`src/rtl/refill_return_buffer.sv`:
```
// rtl/refill_return_buffer.sv - refill beat collector and 128-bit line return buffer
//
// Collects memory return beats after a cache miss, assembles one line on m_data,
// and owns the memory read-request handshake and the beat counter.
//
// Optional feature macro: CRITICAL_WORD_FIRST_EN
//   defined   : request address keeps the word offset, beats arrive in wrap
//               order starting at refill_addr[3:2]
//   undefined : request address is line aligned, beats arrive in order 0..3
//
// Ports:
//   clk, rst                   clock (rising edge), async active-high reset
//   refill_req_i/refill_addr_i miss FSM refill request, sampled in IDLE only
//   mem_rd_req_o/mem_rd_addr_o read request to memory, held until grant
//   mem_rd_gnt_i               memory accepts the request this cycle
//   mem_ret_valid_i/_data_i/_last_i  return beat stream
//   m_data_o                   assembled line, word i at [32i+31:32i]
//   word_valid_o               per-word "written in current refill" flags
//   refill_busy_o              high from request acceptance until DONE exits
//   refill_done_o              one-cycle completion pulse
//   proto_err_o                sticky protocol error (early or missing last)

module refill_return_buffer #(
    parameter int ADDR_W     = 32,
    parameter int WORD_W     = 32,
    parameter int LINE_WORDS = 4
) (
    input  logic                         clk,
    input  logic                         rst,
    input  logic                         refill_req_i,
    input  logic [ADDR_W-1:0]            refill_addr_i,
    output logic                         mem_rd_req_o,
    output logic [ADDR_W-1:0]            mem_rd_addr_o,
    input  logic                         mem_rd_gnt_i,
    input  logic                         mem_ret_valid_i,
    input  logic [WORD_W-1:0]            mem_ret_data_i,
    input  logic                         mem_ret_last_i,
    output logic [LINE_WORDS*WORD_W-1:0] m_data_o,
    output logic [LINE_WORDS-1:0]        word_valid_o,
    output logic                         refill_busy_o,
    output logic                         refill_done_o,
    output logic                         proto_err_o
);

    typedef enum logic [1:0] {
        S_IDLE = 2'd0,
        S_REQ  = 2'd1,
        S_RECV = 2'd2,
        S_DONE = 2'd3
    } state_t;

    state_t                         state_q, state_d;
    logic [ADDR_W-1:0]              addr_q, addr_d;
    logic [1:0]                     cnt_q, cnt_d;     // word slot for next beat
    logic [1:0]                     beats_q, beats_d; // beats accepted so far
    logic [LINE_WORDS*WORD_W-1:0]   data_q, data_d;
    logic [LINE_WORDS-1:0]          valid_q, valid_d;
    logic                           err_q, err_d;

    logic [ADDR_W-1:0]              req_addr;
    logic [1:0]                     start_word;
    logic                           unused_addr_bits;

`ifdef CRITICAL_WORD_FIRST_EN
    assign req_addr   = {refill_addr_i[ADDR_W-1:2], 2'b00};
    assign start_word = refill_addr_i[3:2];
`else
    assign req_addr   = {refill_addr_i[ADDR_W-1:4], 4'b0000};
    assign start_word = 2'd0;
`endif
    // Low address bits are dropped from the request in one or both builds.
    assign unused_addr_bits = &{1'b0, refill_addr_i[3:0]};

    always_comb begin
        state_d = state_q;
        addr_d  = addr_q;
        cnt_d   = cnt_q;
        beats_d = beats_q;
        data_d  = data_q;
        valid_d = valid_q;
        err_d   = err_q;
        case (state_q)
            S_IDLE: begin
                if (refill_req_i) begin
                    addr_d  = req_addr;
                    cnt_d   = start_word;
                    beats_d = 2'd0;
                    valid_d = '0;
                    err_d   = 1'b0;
                    state_d = S_REQ;
                end
            end
            S_REQ: begin
                // Return beats before the grant has been seen are not ours.
                if (mem_rd_gnt_i) begin
                    state_d = S_RECV;
                end
            end
            S_RECV: begin
                if (mem_ret_valid_i) begin
                    for (int i = 0; i < LINE_WORDS; i++) begin
                        if (cnt_q == i[1:0]) begin
                            data_d[i*WORD_W +: WORD_W] = mem_ret_data_i;
                            valid_d[i]                 = 1'b1;
                        end
                    end
                    cnt_d   = cnt_q + 2'd1;
                    beats_d = beats_q + 2'd1;
                    if (beats_q == 2'd3) begin
                        // Fourth beat always completes; a missing last is flagged.
                        state_d = S_DONE;
                        if (!mem_ret_last_i) begin
                            err_d = 1'b1;
                        end
                    end else if (mem_ret_last_i) begin
                        state_d = S_DONE;
                        err_d   = 1'b1;
                    end
                end
            end
            S_DONE: begin
                // A request coinciding with the done pulse is not sampled here.
                state_d = S_IDLE;
            end
            default: state_d = S_IDLE;
        endcase
    end

    always_ff @(posedge clk or posedge rst) begin
        if (rst) begin
            state_q <= S_IDLE;
            addr_q  <= '0;
            cnt_q   <= 2'd0;
            beats_q <= 2'd0;
            data_q  <= '0;
            valid_q <= '0;
            err_q   <= 1'b0;
        end else begin
            state_q <= state_d;
            addr_q  <= addr_d;
            cnt_q   <= cnt_d;
            beats_q <= beats_d;
            data_q  <= data_d;
            valid_q <= valid_d;
            err_q   <= err_d;
        end
    end

    assign mem_rd_req_o  = (state_q == S_REQ);
    assign mem_rd_addr_o = addr_q;
    assign m_data_o      = data_q;
    assign word_valid_o  = valid_q;
    assign refill_busy_o = (state_q != S_IDLE);
    assign refill_done_o = (state_q == S_DONE);
    assign proto_err_o   = err_q;

endmodule

```
`config.mk`:
```
export PLATFORM = asap7
export DESIGN_NAME = refill_return_buffer
export DESIGN_NICKNAME = d
export VERILOG_FILES = /design/src/rtl/refill_return_buffer.sv
export SDC_FILE = /design/constraint.sdc
export NUM_CORES = 1
export LEC_CHECK = 0
export BUFFER_PORTS_ARGS = -buffer_cell BUFx4_ASAP7_75t_R
export CORE_MARGIN = 1
export CORE_UTILIZATION = 28
export CORNER = TC
export DETAILED_ROUTE_END_ITERATION = 7
export GPL_TIMING_DRIVEN = 0
export MAX_ROUTING_LAYER = M5
export PLACE_DENSITY = 0.56
export SKIP_CTS_REPAIR_TIMING = 1
export SYNTH_ARGS = -nofsm -noshare
export SYNTH_HDL_FRONTEND = slang
export SYNTH_SLANG_ARGS = --single-unit
```
`constraint.sdc`:
```
# times in ps, capacitances in fF
create_clock -name clk -period 750 [get_ports clk]
set_input_delay 0 -clock clk [delete_from_list [all_inputs] [get_ports clk]]
set_output_delay 0 -clock clk [all_outputs]
set_load 3 [all_outputs]
```
==> key figures, run 1 <==
Timing
  – Final period utilization: 39.3%
  – WHS: -8.52 ps
  – Worst slew pin tran: 159 ps
  – FMAX: roughly 3.4 GHz
  – RSZ-0062 raised after global routing: no
  – Final setup TNS: 0 ps
  – Period minus WS final: 295 ps
  – Final hold violation count: 28
  – Relative slew slack: 50.3%
  – Final slew viol count: 0
  – Final setup vio count: 0
  – Clk_skew: between 5 and 6 ps

Die
  – Die Height: about 22 µm
  – Die W: 21.7 µm
  – Die ar.: 470 µm²
  – CORE AREA: 382 µm²
  – Rows: 72
  – Starting Density: 28.4%
  – I/O pin cnt: 238

Synth
  – Synth area leader: DFFASRHQNx1
  – Post-synth ARST share: between 90% and 100%
  – Gate Count Post-Synth: 733
  – Synth top area share: 58.3%
  – Total of warnings raised by yosys: 1
  – Post-synthesis sequential area ratio: 58.3%
  – Netlist cell types: 24
  – Flop and latch count out of synthesis: 167
  – Mapped Avg Cell Area: roughly 0.15 µm²
  – Commonest cells in the netlist: 167 x DFFASRHQNx1, 167 x INVx1, 159 x NAND2x1
  – Synth area leaders: DFFASRHQNx1 58%, OA21x2 15%, NAND2x1 13%
  – Cell area after synthesis: 109 µm²
  – Ys flop type: DFFASRHQNx1

Route
  – DRT Wirelength: about 3100 µm
  – Initial DRC count: 154
  – DRC: 0
  – Pre-Repair DR Iteration Count: 4
  – Vias per cell: 5.62
  – WL/cell: 1.94 µm
  – Via count: 8840
  – Routed Antenna Nets: 0

Run status
  – Failing checks: negative hold slack
  – Status: finished with violations

Layout
  – Cell Count, Final, Fillers Out: around 1600
  – Antenna diodes: 0
  – Layout Nets: 1486
  – P&R area growth vs syn: 56.3%
  – Share of cells above drive strength 1: between 50 and 60%

Setup path
  – Worst Setup Path Type: register to register
  – Worst Setup End Kind: register
  – Worst EP required: 818 ps
  – CP max FO: 10
  – Crit path arrival time: 363 ps
  – Startpoint class of the critical path: register

Clock network
  – CTS buffer count: 17
  – Clock-pin slew on the worst setup and hold paths: 19 ps
  – H-Tree Depth: 4
  – CTS max path bufs: 2
  – # clock sinks: approximately 170
  – Root buf cell: BUFx4
  – CTS tree: done
  – Worst-Skew Late Latency: about 87 ps

Flow run
  – Total of max-cap violations: 0

Global routing
  – Total gr overflow: 0
  – Largest net degree at the start of global routing: between 40 and 50
  – First-pass GRT wire length: 4360 µm
  – Vias in the first global route: about 7400
  – Total GRT Usage: 9.72%

Place
  – PortBufs: 229
  – Placed cell count: 1278
  – Detailed placer's ending HPWL: 2080 µm
  – GPL Wtd Cong: 0.606

Min path
  – Hold/Removal Path Class: input port to register

Pwr
  – Power Dens Cells: 8190 nW/µm²
  – Lkg Pwr: 144 nW
  – Worst vdd ir: 0.00175 V
==> registers in the layout (all words and copies together), names as in the netlist <==
signal / cells
mem_rd_addr_o: 28
state_q: 2
word_valid_o: 4
m_data_o: 128
beats_q: 2
cnt_q: 2
proto_err_o: 1
==> worst max-delay path: stages, from the launching register on <==
cell         delay [ps]
DFFASRHQNx1          82
INVx2                22
OR4x1                46
BUFx3                35
BUFx6f               31
NAND2x1              14
OA21x2               23
BUFx2                17
==> worst paths after layout <==
path	startpoint	endpoint	slack [ps]	depth (start not counted)
worst max-delay path	cnt_q[0]	m_data_o[92]	455	7
worst min-delay path	refill_addr_i[15]	mem_rd_addr_o[15]	-9	5
worst max register to register	cnt_q[0]	m_data_o[92]	455	7
worst min register to register	word_valid_o[1]	word_valid_o[1]	57	1
max in group asynchronous	rst	m_data_o[83]	635	8
min in group asynchronous	rst	m_data_o[66]	19	7
==> cell usage in the layout, fill, tap and decap left out, types with 6 or more instances in the layout <==
cell type,netlist,final
BUFx4,0,230
DFFASRHQNx1,167,167
TIEHIx1,1,167
BUFx8,0,6
BUFx2,14,278
INVx1,167,166
BUFx3,16,16
BUFx10,0,17
AO21x1,8,8
NAND2x1,159,159
OA21x2,158,158
BUFx6f,9,9
==> layout make-up <==
type	count	area, µm²
well taps	144	4.20
clock inverters	7	0.904
multi-input cells	354	33.7
clock buffers	25	4.69
plain buffers	41	3.97
tie cells	171	7.48
inverters	169	7.46
repair buffers	495	43.9
fillers	1953	213
flip-flops and latches	167	63.3
==> logic make-up (layout without fill, tap and decap cells) <==
logic type | count (synthesis) | in the layout | share of synthesized area, %
buffers and inverters | 210 | 737 | 10.5
AND/OR/NAND/NOR | 177 | 177 | 14.3
AO/OA/AOI/OAI | 176 | 176 | 16.6
flip-flops | 167 | 167 | 58.3
other | 2 | 171 | 0.0806
XOR/XNOR | 1 | 1 | 0.148
==> where the power goes <==
| part | internal, mW | switching, mW |
|---|---|---|
| Sequential | 0.411 | 0.0759 |
| Clock | 0.132 | 0.106 |
| Combinational | 0.375 | 0.290 |
==> through the flow <==
stage | util (%) | power, mW | setup WS [ps] | cell area (µm²)
global placement | 37.5 | 1.10 | 112 | 143
floorplan | - | 0.871 | 295 | 116
detailed placement | 37.9 | 1.09 | 473 | 145
CTS | 39.4 | 1.33 | 469 | 150
global route | 44.4 | 1.44 | 442 | 170
finish | 44.4 | 1.39 | 455 | 170
==> layer usage <==
layer,routed length [µm],vias to the layer above,track usage [%],part of all wire (%)
M1,-,3391,-,-
M2,1220,4820,16.7,40
M3,1460,491,13.7,48
M4,271,138,4.11,8.9
M5,104,0,2.40,3.4
M6,0,0,-,0
M7,0,-,-,0
Note: power is estimated with default switching activity, not from simulation.
==> run 2: changes to the inputs <==
PLACE_DENSITY = 0.57   (was 0.56)
clock period = 270 ps   (was 750 ps; I/O delays follow)
==> key figures, run 2 (synthesis gave the netlist of run 1 again) <==
Timing
  – Final worst slack: 4.33 ps (-451 ps)
  – Clk_skew: 5.51 ps (+0.186 ps)
  – Worst slew pin tran: 196 ps (+37.2 ps)
  – Relative slew slack: 38.7% (-12 points)
  – FMAX: 3.76 GHz (+11%)
  – Final hold violation count: 0 (-100%)
  – Final period utilization: 98.4% (+59 points)
  – Final slew viol count: 0 (unchanged)
  – Final setup vio count: 0 (unchanged)
  – Period minus WS final: 266 ps (-29.1 ps)
  – WHS: 10.1 ps (+18.6 ps)

Place
  – Detailed placer's ending HPWL: 2070 µm (-0.57%)
  – GPL Wtd Cong: 0.591 (-2.5%)
  – Setup WS pre-CTS: -6.57 ps (-480 ps)
  – PortBufs: 229 (unchanged)
  – Post-DP Area: 144 µm² (-0.29%)
  – Placed cell count: 1277 (-0.078%)

Global routing
  – Total GRT Usage: 9.57% (-0.15 points)
  – GR Util M2: 16.9% (+0.21 points)
  – Top Usage Layer GRT: M2
  – First-pass GRT wire length: 4290 µm (-1.6%)
  – Vias in the first global route: 7359 (-0.27%)
  – Largest net degree at the start of global routing: 66 (+35%)
  – GR Util M4: 3.55% (-0.55 points)
  – Total gr overflow: 0 (unchanged)
  – GR Util M3: 13.4% (-0.36 points)

Setup path
  – Origin of the critical flop-to-flop path: cnt_q[0]
  – Crit path arrival time: 333 ps (-30 ps)
  – FF-to-FF path depth: 7 (unchanged)
  – Reg-to-reg setup timing slack: 4 ps (-451 ps)
  – Worst Setup Path Type: register to register
  – Worst Setup End Kind: register
  – Reg-to-Reg End: m_data_o[0]
  – CP peak stage delay: 65 ps (-17 ps)
  – Buf/Inv on CP: 4 (unchanged)
  – Startpoint class of the critical path: register
  – CP top delay family: buffers and inverters
  – Slowest CP cell: DFFASRHQNx1
  – Worst path cell trace: BUFx3, INVx2, OR4x1, BUFx6f, BUFx6f, NAND2x1, OA21x2
  – Worst EP required: 337 ps (-481 ps)
  – Cell mode on critical path: BUFx6f
  – CP max FO: 10 (unchanged)

Route
  – DRT Wirelength: 3160 µm (+3.6%)
  – Pre-Repair DR Iteration Count: 3 (-1)
  – Vias per cell: 5.68 (+1.1%)
  – Routed Antenna Nets: 0 (unchanged)
  – WL/cell: 1.99 µm (+2.6%)
  – Initial DRC count: 123 (-20%)
  – Via count: 9026 (+2.1%)
  – DRC: 0 (unchanged)

Pwr
  – Worst vdd ir: 0.00512 V (+190%)
  – Lkg Pwr: 147 nW (+2.2%)
  – Total power: 3.80 mW (+170%)
  – Power Dens Cells: 22200 nW/µm² (+170%)

Clock network
  – Clock-pin slew on the worst setup and hold paths: 17 ps (-2 ps)
  – CTS buffer count: 17 (unchanged)
  – H-Tree Depth: 4 (unchanged)
  – CTS max path bufs: 2 (unchanged)
  – Root buf cell: BUFx4
  – Worst-Skew Late Latency: 88 ps (about the same)
  – CTS tree: done
  – # clock sinks: 167 (unchanged)

Min path
  – Worst hold stages: 6 (+1)
  – Hold path startpoint: refill_addr_i[11]
  – Hold/Removal Path Class: input port to register
  – Min-Delay Endpoint: mem_rd_addr_o[11]

Die
  – Rows: 72 (unchanged)
  – Die Height: 21.7 µm (unchanged)
  – Starting Density: 28.4% (unchanged)
  – I/O pin cnt: 238 (unchanged)
  – CORE AREA: 382 µm² (unchanged)
  – Die ar.: 470 µm² (unchanged)
  – Die W: 21.7 µm (unchanged)

Layout
  – Final instance area: 171 µm² (+0.86%)
  – Filler cells: 1849 (-5.3%)
  – Most frequent cells in the layout: 273 x BUFx2, 229 x BUFx4, 167 x DFFASRHQNx1, 167 x TIEHIx1, 166 x INVx1
  – Max reg flops: 128 (unchanged)
  – Commonest non-fill, non-tap cell in the layout: BUFx2
  – Storage element area: 63.3 µm² (unchanged)
  – Cell Count, Final, Fillers Out: 1588 (+0.95%)
  – Layout Nets: 1501 (+1.0%)
  – Antenna diodes: 0 (unchanged)
  – P&R area growth vs syn: 57.6%
  – Area taken by multi-input logic gates: 33.9 µm² (+0.52%)
  – Share of cells above drive strength 1: 52.3% (+0.71 points)

Flow run
  – Total of max-cap violations: 0 (unchanged)

Run status
  – Status: complete, no violations
## run 2: cell count changes in the layout (fill, tap and decap cells not counted), sizes merged
| cell | previous run | this run |
|---|---|---|
| INV | 175 | 177 |
| BUF | 561 | 575 |
| CKINVDC | 1 | 0 |
## run 2: cell type report
cell class / instances / area share [%]
buffer: 41 / 2.61
multi-input combinational: 354 / 19.8
tie: 171 / 4.37
inverter: 169 / 4.37
clock buffer: 24 / 2.68
sequential: 167 / 37.0
clock inverter: 8 / 0.418
tap: 144 / 2.45
timing repair buffer: 510 / 26.3
## run 2: report_power, final
part           internal [mW]  switching (mW)
Combinational           1.00           0.800
Sequential              1.14           0.210
Clock                  0.360           0.292
## run 2: metrics by stage
step / utilization [%] / TNS [ps]
after floorplan: - / 0
after global routing: 44.8 / -10.4
after global placement: 37.6 / -8798
after detailed placement: 37.8 / -54.2
after CTS: 39.2 / -226
final: 44.8 / 0
## run 2: how the worst max path moves through the flow
stage / from / end / depth (start not counted)
detailed placement: cnt_q[0] / m_data_o[95] / 6
global placement: rst / m_data_o[22] / 2
finish: cnt_q[0] / m_data_o[0] / 7
global route: cnt_q[0] / m_data_o[10] / 7
CTS: cnt_q[0] / m_data_o[95] / 6
floorplan: cnt_q[0] / m_data_o[89] / 6
## run 2: layer usage
| layer | wire (µm) | share of wire, % |
|---|---|---|
| M7 | 0 | 0 |
| M6 | 0 | 0 |
| M5 | 115 | 3.6 |
| M4 | 267 | 8.4 |
| M3 | 1510 | 48 |
| M2 | 1270 | 40 |
## run 2: worst register-to-register path: stages, from the launching register on
cell and delay, ps:
DFFASRHQNx1 65, BUFx3 26, INVx2 11, OR4x1 45, BUFx6f 28, BUFx6f 28, NAND2x1 21, OA21x2 23
==> run 3: changes to the inputs <==
PLACE_DENSITY = 0.56   (was 0.57)
clock period = 340 ps   (was 270 ps; I/O delays follow)
==> key figures, run 3 (synthesis gave the netlist of run 1 again) <==
Place
  – Detailed placer's ending HPWL: 2060 µm (about the same)
  – PortBufs: 229 (unchanged)
  – Placed cell count: 1277 (unchanged)
  – GPL Wtd Cong: 0.590 (-0.20%)
  – Setup WS pre-CTS: 60.2 ps (+66.8 ps)

Die
  – Die ar.: 470 µm² (unchanged)
  – Rows: 72 (unchanged)
  – Die Height: 21.7 µm (unchanged)
  – CORE AREA: 382 µm² (unchanged)
  – Starting Density: 28.4% (unchanged)
  – Die W: 21.7 µm (unchanged)
  – I/O pin cnt: 238 (unchanged)

Clock network
  – CTS tree: done
  – CTS max path bufs: 2 (unchanged)
  – CTS buffer count: 17 (unchanged)
  – H-Tree Depth: 4 (unchanged)
  – Clock-pin slew on the worst setup and hold paths: 20 ps (+4 ps)
  – # clock sinks: 167 (unchanged)
  – Worst-Skew Late Latency: 87 ps (about the same)
  – Root buf cell: BUFx4

Timing
  – FMAX: 3.28 GHz (-13%)
  – Final slew viol count: 0 (unchanged)
  – Final hold violation count: 29 (+29)
  – Final worst slack: 35.4 ps (+31.1 ps)
  – Clk_skew: 5.71 ps (+0.203 ps)
  – Final period utilization: 89.6% (-8.8 points)
  – RSZ-0062 raised after global routing: no
  – Worst slew pin tran: 181 ps (-15.7 ps)
  – Period minus WS final: 305 ps (+38.9 ps)
  – Final setup TNS: 0 ps (unchanged)
  – Final setup vio count: 0 (unchanged)
  – WHS: -9.61 ps (-19.7 ps)
  – Relative slew slack: 43.6% (+4.9 points)

Layout
  – Max reg flops: 128 (unchanged)
  – Share of cells above drive strength 1: 51.5% (-0.74 points)
  – Most frequent cells in the layout: 277 x BUFx2, 230 x BUFx4, 167 x DFFASRHQNx1, 167 x TIEHIx1, 166 x INVx1
  – Filler cells: 1959 (+5.9%)
  – Antenna diodes: 0 (unchanged)
  – Cell Count, Final, Fillers Out: 1572 (-1.0%)
  – Layout Nets: 1485 (-1.1%)
  – Area taken by multi-input logic gates: 33.7 µm² (-0.52%)
  – Commonest non-fill, non-tap cell in the layout: BUFx2
  – P&R area growth vs syn: 56.1%
  – Storage element area: 63.3 µm² (unchanged)

Run status
  – Status: finished with violations
  – Failing checks: negative hold slack

Setup path
  – Slowest CP cell: DFFASRHQNx1
  – Crit path arrival time: 372 ps (+39 ps)
  – Worst path cell trace: INVx2, OR4x1, BUFx3, BUFx6f, NAND2x1, OA21x2, BUFx2
  – Worst Setup Path Type: register to register
  – Startpoint class of the critical path: register
  – CP peak stage delay: 84 ps (+20 ps)
  – Reg-to-reg setup timing slack: 35 ps (+31 ps)
  – Worst Setup End Kind: register
  – Worst EP required: 407 ps (+70 ps)
  – CP max FO: 10 (unchanged)

Pwr
  – Worst vdd ir: 0.00478 V (-6.7%)
  – Total power: 3.05 mW (-20%)
  – Power Dens Cells: 18000 nW/µm² (-19%)
  – Lkg Pwr: 143 nW (-3.0%)

Global routing
  – Total gr overflow: 0 (unchanged)
  – GR Util M2: 16.9% (about the same)
  – Largest net degree at the start of global routing: 68 (+3.0%)
  – Vias in the first global route: 7361 (+0.027%)
  – Top Usage Layer GRT: M2
  – GR Util M3: 13.7% (+0.34 points)
  – First-pass GRT wire length: 4320 µm (+0.84%)
  – GR Util M4: 3.92% (+0.37 points)
  – Total GRT Usage: 9.61% (+0.045 points)

Route
  – Via count: 8837 (-2.1%)
  – Vias per cell: 5.62 (-1.1%)
  – DRT Wirelength: 3060 µm (-3.4%)
  – Initial DRC count: 122 (-0.81%)
  – Pre-Repair DR Iteration Count: 4 (+1)
  – DRC: 0 (unchanged)
  – WL/cell: 1.94 µm (-2.4%)
  – Routed Antenna Nets: 0 (unchanged)

Min path
  – Hold/Removal Path Class: input port to register

Flow run
  – Total of max-cap violations: 0 (unchanged)
[run 3: changes by cell type in the layout (fill, tap and decap cells not counted), sizes merged]
| cell | delta |
|---|---|
| CKINVDC | +3 |
| INV | +2 |
| BUF | -21 |
[run 3: stage by stage]
step	cell area [µm²]	utilization [%]
2_1_floorplan	116	-
3_3_place_gp	143	37.6
3_5_place_dp	144	37.8
4_1_cts	150	39.3
5_1_grt	169	44.3
6_report	169	44.3
[run 3: worst paths after layout]
path / start / end / depth (start not counted)
max reg2reg: cnt_q[0] / m_data_o[64] / 7
min: refill_addr_i[10] / mem_rd_addr_o[10] / 5
min reg2reg: word_valid_o[1] / word_valid_o[1] / 1
min in group asynchronous: rst / m_data_o[99] / 7
max: cnt_q[0] / m_data_o[64] / 7
max in group asynchronous: rst / m_data_o[16] / 7
[run 3: critical path, delay by kind of cell, from the launching register on]
family                 cells  cell delay (ps)
AO/OA/AOI/OAI              1               23
buffers and inverters      4              108
flip-flops                 1               84
AND/OR/NAND/NOR            2               62
[run 3: final cells by class]
type,instances,share of cell area [%]
flip-flops and latches,167,37.4
repair buffers,494,25.6
multi-input cells,354,19.9
inverters,169,4.42
tie cells,171,4.42
well taps,144,2.48
plain buffers,41,2.34
clock buffers,19,2.23
clock inverters,13,1.17
[run 3: power breakdown]
part	switching, mW	internal, mW	total, mW
sequential	0.167	0.905	1.07
clock	0.255	0.254	0.509
combinational	0.641	0.828	1.47
[run 3: routing by layer]
metal	wire length, µm	share of wire (%)	vias to the layer above
M1	-	-	3389
M2	1230	40	4853
M3	1460	48	469
M4	267	8.7	126
M5	99	3.2	0
M6	0	0	0
M7	0	0	-
